File: config.mk
export PLATFORM = asap7
export DESIGN_NAME = memory_arbiter_flat
export DESIGN_NICKNAME = d
export VERILOG_FILES = /design/src/rtl/memory_arbiter_if.sv /design/src/rtl/memory_arbiter.sv /design/src/flat_wrapper.sv
export SDC_FILE = /design/constraint.sdc
export NUM_CORES = 1
export LEC_CHECK = 0
export ABC_AREA = 0
export BUFFER_PORTS_ARGS = -buffer_cell BUFx2_ASAP7_75t_R
export CORE_MARGIN = 1.5
export CORE_UTILIZATION = 49
export CORNER = BC
export CTS_CLUSTER_SIZE = 40
export DETAILED_ROUTE_END_ITERATION = 10
export HOLD_SLACK_MARGIN = 3.0
export PLACE_DENSITY = 0.93
export SYNTH_ARGS = -nofsm -noshare
export SYNTH_HDL_FRONTEND = slang
export SYNTH_SLANG_ARGS = --single-unit
File: constraint.sdc
# times in ps, capacitances in fF
create_clock -name clk -period 211 [get_ports clk]
set_input_delay 10.55 -clock clk [delete_from_list [all_inputs] [get_ports clk]]
set_output_delay 10.55 -clock clk [all_outputs]
set_load 5 [all_outputs]
File: src/rtl/memory_arbiter_if.sv
// memory_arbiter_if: one client's request/response port on the memory arbiter
interface memory_arbiter_if #(
    parameter int ADDR_W = 10,
    parameter int DATA_W = 24
) ();
    logic              req;
    logic [1:0]        func;
    logic [ADDR_W-1:0] addr0;
    logic [ADDR_W-1:0] addr1;
    logic [3:0]        type_info;
    logic              done;
    logic [ADDR_W-1:0] rsp_addr;
    logic [DATA_W-1:0] rsp_data;

    modport master (output req, func, addr0, addr1, type_info, input done, rsp_addr, rsp_data);
    modport slave  (input req, func, addr0, addr1, type_info, output done, rsp_addr, rsp_data);
endinterface

File: src/rtl/memory_arbiter.sv
// memory_arbiter: round-robin two-client arbiter serialising cell requests onto the memory unit
module memory_arbiter #(
    parameter int ADDR_W  = 10,
    parameter int DATA_W  = 24,
    parameter int TIMEOUT = 255
) (
    input  logic              clk,
    input  logic              rst,
    memory_arbiter_if.slave   a_if,
    memory_arbiter_if.slave   b_if,
    output logic              busy_o,
    output logic              err_o,
    output logic [1:0]        mem_func_o,
    output logic              mem_execute_o,
    output logic [ADDR_W-1:0] mem_addr0_o,
    output logic [ADDR_W-1:0] mem_addr1_o,
    output logic [3:0]        mem_type_o,
    input  logic              mem_ready_i,
    input  logic [ADDR_W-1:0] mem_addr_out_i,
    input  logic [DATA_W-1:0] mem_data_out_i
);
    localparam logic [2:0] S_IDLE   = 3'd0;
    localparam logic [2:0] S_ISSUE  = 3'd1;
    localparam logic [2:0] S_SETTLE = 3'd2;
    localparam logic [2:0] S_WAIT   = 3'd3;
    localparam logic [2:0] S_DONE   = 3'd4;
    localparam logic [7:0] CNT_MAX  = 8'(TIMEOUT);

    logic [2:0]        state_q, state_d;
    logic              win_q, win_d;
    logic              last_q, last_d;
    logic              mask_q, mask_d;
    logic [7:0]        cnt_q, cnt_d;
    logic              err_q, err_d;
    logic [ADDR_W-1:0] rsp_addr_q, rsp_addr_d;
    logic [DATA_W-1:0] rsp_data_q, rsp_data_d;
    logic [1:0]        func_q, func_d;
    logic [ADDR_W-1:0] addr0_q, addr0_d;
    logic [ADDR_W-1:0] addr1_q, addr1_d;
    logic [3:0]        type_q, type_d;
    logic              elig_a, elig_b, grant, pick;

    // winner encoding: 0 = client A, 1 = client B; the mask hides last_q's client
    assign elig_a = a_if.req && !(mask_q && !last_q);
    assign elig_b = b_if.req && !(mask_q && last_q);
    assign grant  = (state_q == S_IDLE) && mem_ready_i && (elig_a || elig_b);
    assign pick   = (elig_a && elig_b) ? !last_q : elig_b;

    assign a_if.done     = (state_q == S_DONE) && !win_q;
    assign b_if.done     = (state_q == S_DONE) && win_q;
    assign a_if.rsp_addr = rsp_addr_q;
    assign b_if.rsp_addr = rsp_addr_q;
    assign a_if.rsp_data = rsp_data_q;
    assign b_if.rsp_data = rsp_data_q;
    assign busy_o        = state_q != S_IDLE;
    assign err_o         = err_q;
    assign mem_execute_o = state_q == S_ISSUE;
    assign mem_func_o    = func_q;
    assign mem_addr0_o   = addr0_q;
    assign mem_addr1_o   = addr1_q;
    assign mem_type_o    = type_q;

    // next-state: grant/latch in IDLE, timed wait for the memory handshake, done pulse
    always_comb begin
        state_d    = state_q;
        win_d      = win_q;
        last_d     = last_q;
        mask_d     = state_q == S_DONE;
        cnt_d      = cnt_q;
        err_d      = err_q;
        rsp_addr_d = rsp_addr_q;
        rsp_data_d = rsp_data_q;
        func_d     = func_q;
        addr0_d    = addr0_q;
        addr1_d    = addr1_q;
        type_d     = type_q;
        case (state_q)
            S_IDLE: if (grant) begin
                state_d = S_ISSUE;
                win_d   = pick;
                func_d  = pick ? b_if.func      : a_if.func;
                addr0_d = pick ? b_if.addr0     : a_if.addr0;
                addr1_d = pick ? b_if.addr1     : a_if.addr1;
                type_d  = pick ? b_if.type_info : a_if.type_info;
            end
            S_ISSUE:  state_d = S_SETTLE;
            S_SETTLE: begin
                cnt_d   = '0;
                state_d = S_WAIT;
            end
            S_WAIT: begin
                cnt_d = cnt_q + 8'd1;
                if (mem_ready_i) begin
                    rsp_addr_d = mem_addr_out_i;
                    rsp_data_d = mem_data_out_i;
                    state_d    = S_DONE;
                end else if (cnt_d == CNT_MAX) begin
                    err_d   = 1'b1;
                    state_d = S_DONE;
                end
            end
            S_DONE: begin
                last_d  = win_q;
                state_d = S_IDLE;
            end
            default: state_d = S_IDLE;
        endcase
    end

    // state registers; reset leaves B as last served so A wins the first tie
    always_ff @(posedge clk) begin
        if (rst) begin
            state_q    <= S_IDLE;
            win_q      <= 1'b0;
            last_q     <= 1'b1;
            mask_q     <= 1'b0;
            cnt_q      <= '0;
            err_q      <= 1'b0;
            rsp_addr_q <= '0;
            rsp_data_q <= '0;
            func_q     <= '0;
            addr0_q    <= '0;
            addr1_q    <= '0;
            type_q     <= '0;
        end else begin
            state_q    <= state_d;
            win_q      <= win_d;
            last_q     <= last_d;
            mask_q     <= mask_d;
            cnt_q      <= cnt_d;
            err_q      <= err_d;
            rsp_addr_q <= rsp_addr_d;
            rsp_data_q <= rsp_data_d;
            func_q     <= func_d;
            addr0_q    <= addr0_d;
            addr1_q    <= addr1_d;
            type_q     <= type_d;
        end
    end
endmodule

File: src/flat_wrapper.sv
// flat-port wrapper written by rule: the top's interface ports become plain ports
module memory_arbiter_flat 
#(
    parameter int ADDR_W  = 10,
    parameter int DATA_W  = 24,
    parameter int TIMEOUT = 255
)
  (clk, rst, busy_o, err_o, mem_func_o, mem_execute_o, mem_addr0_o, mem_addr1_o, mem_type_o, mem_ready_i, mem_addr_out_i, mem_data_out_i, a_if_req, a_if_func, a_if_addr0, a_if_addr1, a_if_type_info, a_if_done, a_if_rsp_addr, a_if_rsp_data, b_if_req, b_if_func, b_if_addr0, b_if_addr1, b_if_type_info, b_if_done, b_if_rsp_addr, b_if_rsp_data);
  memory_arbiter_if #(.ADDR_W(ADDR_W), .DATA_W(DATA_W)) a_if_i ();
  memory_arbiter_if #(.ADDR_W(ADDR_W), .DATA_W(DATA_W)) b_if_i ();
  input  logic clk;
  input  logic rst;
  output logic busy_o;
  output logic err_o;
  output logic [1:0] mem_func_o;
  output logic mem_execute_o;
  output logic [ADDR_W-1:0] mem_addr0_o;
  output logic [ADDR_W-1:0] mem_addr1_o;
  output logic [3:0] mem_type_o;
  input  logic mem_ready_i;
  input  logic [ADDR_W-1:0] mem_addr_out_i;
  input  logic [DATA_W-1:0] mem_data_out_i;
  input wire logic [$bits(a_if_i.req)-1:0] a_if_req;
  input wire logic [$bits(a_if_i.func)-1:0] a_if_func;
  input wire logic [$bits(a_if_i.addr0)-1:0] a_if_addr0;
  input wire logic [$bits(a_if_i.addr1)-1:0] a_if_addr1;
  input wire logic [$bits(a_if_i.type_info)-1:0] a_if_type_info;
  output wire logic [$bits(a_if_i.done)-1:0] a_if_done;
  output wire logic [$bits(a_if_i.rsp_addr)-1:0] a_if_rsp_addr;
  output wire logic [$bits(a_if_i.rsp_data)-1:0] a_if_rsp_data;
  input wire logic [$bits(b_if_i.req)-1:0] b_if_req;
  input wire logic [$bits(b_if_i.func)-1:0] b_if_func;
  input wire logic [$bits(b_if_i.addr0)-1:0] b_if_addr0;
  input wire logic [$bits(b_if_i.addr1)-1:0] b_if_addr1;
  input wire logic [$bits(b_if_i.type_info)-1:0] b_if_type_info;
  output wire logic [$bits(b_if_i.done)-1:0] b_if_done;
  output wire logic [$bits(b_if_i.rsp_addr)-1:0] b_if_rsp_addr;
  output wire logic [$bits(b_if_i.rsp_data)-1:0] b_if_rsp_data;
  assign a_if_i.req = a_if_req;
  assign a_if_i.func = a_if_func;
  assign a_if_i.addr0 = a_if_addr0;
  assign a_if_i.addr1 = a_if_addr1;
  assign a_if_i.type_info = a_if_type_info;
  assign a_if_done = a_if_i.done;
  assign a_if_rsp_addr = a_if_i.rsp_addr;
  assign a_if_rsp_data = a_if_i.rsp_data;
  assign b_if_i.req = b_if_req;
  assign b_if_i.func = b_if_func;
  assign b_if_i.addr0 = b_if_addr0;
  assign b_if_i.addr1 = b_if_addr1;
  assign b_if_i.type_info = b_if_type_info;
  assign b_if_done = b_if_i.done;
  assign b_if_rsp_addr = b_if_i.rsp_addr;
  assign b_if_rsp_data = b_if_i.rsp_data;
  memory_arbiter #(.ADDR_W(ADDR_W), .DATA_W(DATA_W), .TIMEOUT(TIMEOUT)) u_core (.clk(clk), .rst(rst), .a_if(a_if_i), .b_if(b_if_i), .busy_o(busy_o), .err_o(err_o), .mem_func_o(mem_func_o), .mem_execute_o(mem_execute_o), .mem_addr0_o(mem_addr0_o), .mem_addr1_o(mem_addr1_o), .mem_type_o(mem_type_o), .mem_ready_i(mem_ready_i), .mem_addr_out_i(mem_addr_out_i), .mem_data_out_i(mem_data_out_i));
endmodule
==> impl_metrics.ini, run 1 <==
[run_status]
outcome = finished clean

[cts]
cts_root_buf = BUFx2
clock_sinks = 75
clockBufferDepth = 2
cts.htree.levels = 3
postCtsSetupBuffers = 0
clock_latency_ps = 47
clk_pin_slew_ps = 25
cts_tree = built
cts_made_buffers = 9

[sta]
fmax_mhz = 4810
setup_slack_ps = 3.083
rsz0062_at_grt = no
worst_pin_slew_ps = 106.0
finClkSkew_ps = 3.397
setup_tns_ps = 0
slew_headroom = 0.6689
finalSetupViolCount = 0
timing.final.hold_violations = 0
min_period_ps = 207.9
drv_slew = 0
period_share = 0.9854

[yosys]
synth_compound_area_frac = 0.2175
synthXorXnorAreaFrac = 0
ys_ff_latch = 75
ys_types = 27
synthAdderAreaFrac = 0
syn_nets = 554
synth_area_sq_um = 55.24
synthCells = 463
synthSimpleGateAreaFrac = 0.2109
syn_area_per_cell_sq_um = 0.1193
synth_comb_area_leader = compound AO/OA/AOI/OAI gates
yosysWarnings = 1
yosysSeqAreaShare = 0.3959

[routing]
finalWirelength_um = 1604
via_count = 5087
dr.pass1.iters = 4
post-route-drc-count = 0
avgViaCountPerCell = 6.204
ant_nets = 0
avgRoutedWirePerCell_um = 1.956
drtIter0Drc = 136

[place]
globalplace.congestion = 0.5397
post-dp-hpwl_um = 1058
pre_cts_slack_ps = 13.62
io_buffers = 189

[cells_and_area]
layout_common_cells = 331 x BUFx2, 78 x INVx1, 74 x DFFHQNx1, 68 x NAND2x1, 64 x OA211x2
multiInputGateArea_sq_um = 23.66
fillers = 467
antenna_cells = 0
syn2layout_area_growth_pct = 39.61
final_common_cell = BUFx2
drive_gt1_frac = 0.5753
register_area_sq_um = 21.88
fin_nets = 830

[grt]
grt_start_max_net_pins = 67
grt_pass1_vias = 4950
track_usage = 0.09845
grt_pass1_wl_um = 2344
overflow = 0

[setup_path]
arrival_ps = 248
worstRegToRegCells = 7
crit_type = register to register
crit_fanout = 40
worstPathRequired_ps = 251
reg2reg_slack_ps = 3
worst_setup_path_end_kind = register
start_kind = register

[power]
power_density_nw_per_um2 = 17570
p_sw_mw = 0.4400
vdd_drop_max_mv = 8.246
pwr-share-clk = 0.217
p_sw_frac = 0.3246
power_frac_seq = 0.463
combPwrFrac = 0.319
p_leak_nw = 48.13
p_int_mw = 0.9152

[floorplan]
io_pins = 190
dieWidth_um = 13.62
rows = 38
coreArea_sq_um = 108.6
die-height_um = 13.62
initial_utilization = 0.5087
die-area_sq_um = 185.5

[hold_path]
hold_path.class = input port to register
worstHoldPathCells = 4

[job]
drv_cap = 0
-- registers in the layout, summed over array words and instances (netlist names) --
register,cells
u_core.cnt_q,8
u_core.a_if.rsp_addr,10
u_core.mem_addr0_o,10
u_core.mem_func_o,2
u_core.state_q,3
u_core.win_q,1
u_core.mem_type_o,4
u_core.last_q,1
u_core.mem_addr1_o,10
u_core.a_if.rsp_data,24
u_core.err_o,1
u_core.mask_q,1
-- area by class of cell --
type | instances | area share
repair buffers | 333 | 0.3189
multi-input cells | 241 | 0.3068
flip-flops and latches | 75 | 0.2837
inverters | 79 | 0.04499
well taps | 76 | 0.02873
clock buffers | 15 | 0.01588
clock inverters | 1 | 0.0009452
-- through the flow --
step                      hold slack (ps)  total power [mW]  utilization  std cells  area, sq um
after floorplan                     21.63            0.9440            -        463        55.24
after global placement              33.03             1.017       0.6109        674        66.34
after detailed placement            33.08             1.021       0.6109        674        66.34
after CTS                           3.036             1.345       0.6980        802        75.80
after global routing                2.891             1.394       0.7103        820        77.13
final                               5.284             1.355       0.7103        820        77.13
-- synth_stat cells --
cell type | count | area share
DFFHQNx1 | 75 | 0.40
BUFx2 | 52 | 0.069
OR2x2 | 6 | 0.0095
OR3x1 | 5 | 0.0079
AO21x1 | 34 | 0.054
AND5x1 | 1 | 0.0021
BUFx12f | 3 | 0.014
OAI21x1 | 1 | 0.0021
BUFx6f | 8 | 0.021
INVx1 | 78 | 0.062
OR3x2 | 1 | 0.0018
AND3x1 | 29 | 0.046
OA211x2 | 64 | 0.14
AND2x2 | 1 | 0.0016
NAND2x2 | 1 | 0.0026
OR5x1 | 4 | 0.0084
BUFx4f | 2 | 0.0042
INVx2 | 1 | 0.0011
NAND2x1 | 68 | 0.11
OR4x1 | 2 | 0.0037
BUFx3 | 3 | 0.0048
AOI21x1 | 4 | 0.0084
OA21x2 | 4 | 0.0074
NOR2x1 | 10 | 0.016
AND4x1 | 2 | 0.0037
AOI211x1 | 2 | 0.0063
AO32x1 | 2 | 0.0042
-- cells by family (layout without fill, tap and decap cells) --
| logic type | after synthesis | after routing |
|---|---|---|
| flops | 75 | 75 |
| buf+inv | 147 | 428 |
| simple gates | 130 | 130 |
| compound gates | 111 | 111 |
-- layer usage --
| metal | GRT usage | vias to the layer above | wire length, um |
|---|---|---|---|
| M7 | 0 | - | 0 |
| M6 | 0 | 0 | 0 |
| M5 | 0.05271 | 0 | 128 |
| M4 | 0.03811 | 104 | 199 |
| M3 | 0.1991 | 385 | 769 |
| M2 | 0.1921 | 2562 | 507 |
| M1 | - | 2036 | - |
-- final timing paths --
path / startpoint / endpoint
max reg2reg: u_core.state_q[2] / u_core.a_if.rsp_addr[7]
min reg2reg: u_core.err_o / u_core.err_o
max: u_core.state_q[2] / u_core.a_if.rsp_addr[7]
min: b_if_addr1[7] / u_core.mem_addr1_o[7]
-- critical path: stages, from the launching register on --
cell	delay [ps]
DFFHQNx1	57
INVx2	9
OR3x2	30
OR2x2	22
BUFx6f	20
NAND2x1	15
OA211x2	21
BUFx2	13
-- power groups by stage --
stage / combinational (mW) / clock [mW] / sequential, mW
global route: 0.450 / 0.313 / 0.631
floorplan: 0.300 / 0 / 0.644
detailed placement: 0.373 / 0 / 0.649
finish: 0.433 / 0.295 / 0.628
global placement: 0.369 / 0 / 0.648
CTS: 0.421 / 0.296 / 0.627
-- repair_timing --
action | CTS | global route
resized for setup | 0 | 1
hold buffers | 112 | 18
hold endpoints to repair | 71 | 18
setup endpoints to repair | 0 | 1
Note: power is estimated with default switching activity, not from simulation.
==> run 2: changes to the inputs <==
--- a/config.mk
+++ b/config.mk
@@ -6,14 +6,15 @@
 export NUM_CORES = 1
 export LEC_CHECK = 0
 export ABC_AREA = 0
-export BUFFER_PORTS_ARGS = -buffer_cell BUFx2_ASAP7_75t_R
 export CORE_MARGIN = 1.5
-export CORE_UTILIZATION = 49
+export CORE_UTILIZATION = 51
 export CORNER = BC
 export CTS_CLUSTER_SIZE = 40
 export DETAILED_ROUTE_END_ITERATION = 10
+export DONT_BUFFER_PORTS = 1
 export HOLD_SLACK_MARGIN = 3.0
-export PLACE_DENSITY = 0.93
+export MAX_ROUTING_LAYER = M5
+export PLACE_DENSITY = 0.8
 export SYNTH_ARGS = -nofsm -noshare
 export SYNTH_HDL_FRONTEND = slang
 export SYNTH_SLANG_ARGS = --single-unit
==> impl_metrics.ini, run 2 (synthesis results as in run 1) <==
[run_status]
outcome = finished clean

[cts]
clk_pin_slew_ps = 28
postCtsSetupBuffers = 0
cts.htree.levels = 3
cts_made_buffers = 9
clockBufferDepth = 2
cts_tree = built
clock_sinks = 75
cts_root_buf = BUFx2
clock_latency_ps = 48

[place]
dp_cells = 485
io_buffers = 0
post-dp-hpwl_um = 882.8
globalplace.congestion = 0.5519

[sta]
setup_tns_ps = 0
worst_pin_slew_ps = 72.20
timing.final.hold_violations = 0
slew_headroom = 0.7744
drv_slew = 0
finClkSkew_ps = 4.648
fmax_mhz = 4788
min_period_ps = 208.8
period_share = 0.9898
finalSetupViolCount = 0

[setup_path]
crit_family = simple AND/OR/NAND/NOR gates
path_cells = OR3x2 > OR2x4 > BUFx6f > NAND2x1 > OA211x2 > BUFx2
worst_setup_path_end_kind = register
worstPathRequired_ps = 250
start_kind = register
cpPeakStageDelay_ps = 55
arrival_ps = 248
slowest_stage = DFFHQNx2
crit_fanout = 21
crit_type = register to register
cp_num_buf_inv = 2

[power]
power_density_nw_per_um2 = 19430
power.total_mw = 1.372
vdd_drop_max_mv = 9.918
p_leak_nw = 43.79

[cells_and_area]
layout_common_cells = 232 x BUFx2, 78 x INVx1, 74 x DFFHQNx1, 68 x NAND2x1, 64 x OA211x2
drive_gt1_frac = 0.5116
antenna_cells = 0
register_area_sq_um = 21.88
fin_cells = 723
fillers = 471
fin_nets = 733
multiInputGateArea_sq_um = 23.69
final_core_util = 0.6637
final_common_cell = BUFx2
syn2layout_area_growth_pct = 27.79
largest_register_ffs = 24

[routing]
drtIter0Drc = 100
post-route-drc-count = 0
ant_nets = 0
wl_m3_um = 705
finalWirelength_um = 1448
m2_length_um = 480
via_count = 4762
dr_wl_m4_um = 146
dr.pass1.iters = 4
avgRoutedWirePerCell_um = 2.003
avgViaCountPerCell = 6.586

[grt]
grt_pass1_wl_um = 1879
track_usage = 0.1038
grt_start_max_net_pins = 57
grt_pass1_vias = 4021
overflow = 0

[floorplan]
die-height_um = 13.41
initial_utilization = 0.5193
coreArea_sq_um = 106.4
rows = 38
dieWidth_um = 13.41
die-area_sq_um = 179.7
io_pins = 190

[job]
drv_cap = 0

[hold_path]
hold_path.class = input port to register
run 2: per-stage QoR:
step           hold WS [ps]  worst slack [ps]  cell area [sq um]
2_1_floorplan         21.63             17.41              55.24
6_report              5.937             2.155              70.60
3_3_place_gp          6.804             15.21              52.74
5_1_grt               2.677            -2.070              70.60
3_5_place_dp          6.528             13.29              52.74
4_1_cts              -19.86             2.745              61.70
run 2: path summary, 6_finish.rpt:
check                                        from                 endpoint  slack, ps  cells after the start
worst max register to register  u_core.state_q[0]  u_core.a_if.rsp_data[0]          2                      6
worst min-delay path                          rst          u_core.cnt_q[1]          6                      5
worst max-delay path            u_core.state_q[0]  u_core.a_if.rsp_data[0]          2                      6
worst min register to register       u_core.err_o             u_core.err_o         48                      2
run 2: area by class of cell:
type                    count  share of cell area
flip-flops and latches     75              0.3100
well taps                  76             0.03139
clock inverters             2            0.002478
inverters                  79             0.04915
repair buffers            236              0.2511
multi-input cells         241              0.3356
clock buffers              14             0.02024
run 2: per-layer routing:
metal / part of all wire / global-route usage / vias to the layer above
M4: 0.10 / 0.02980 / 122
M5: 0.079 / 0.04242 / 0
M3: 0.49 / 0.1555 / 403
M6: 0 / - / 0
M2: 0.33 / 0.1635 / 2395
M7: 0 / - / -
M1: - / - / 1842
run 2: where the power goes:
| part | internal (mW) | switching [mW] |
|---|---|---|
| logic | 0.181 | 0.214 |
| clock network | 0.156 | 0.193 |
| registers | 0.596 | 0.0309 |
run 2: what timing repair did:
item	4_1_cts	5_1_grt
setup endpoints to repair	0	15
hold buffers	101	121
endpoints found under the hold margin	74	53
gates resized for setup	0	3
run 2: worst register-to-register path, stage delays in order, from the launching register on:
cell	delay, ps
DFFHQNx2	55
OR3x2	35
OR2x4	34
BUFx6f	29
NAND2x1	15
OA211x2	21
BUFx2	13
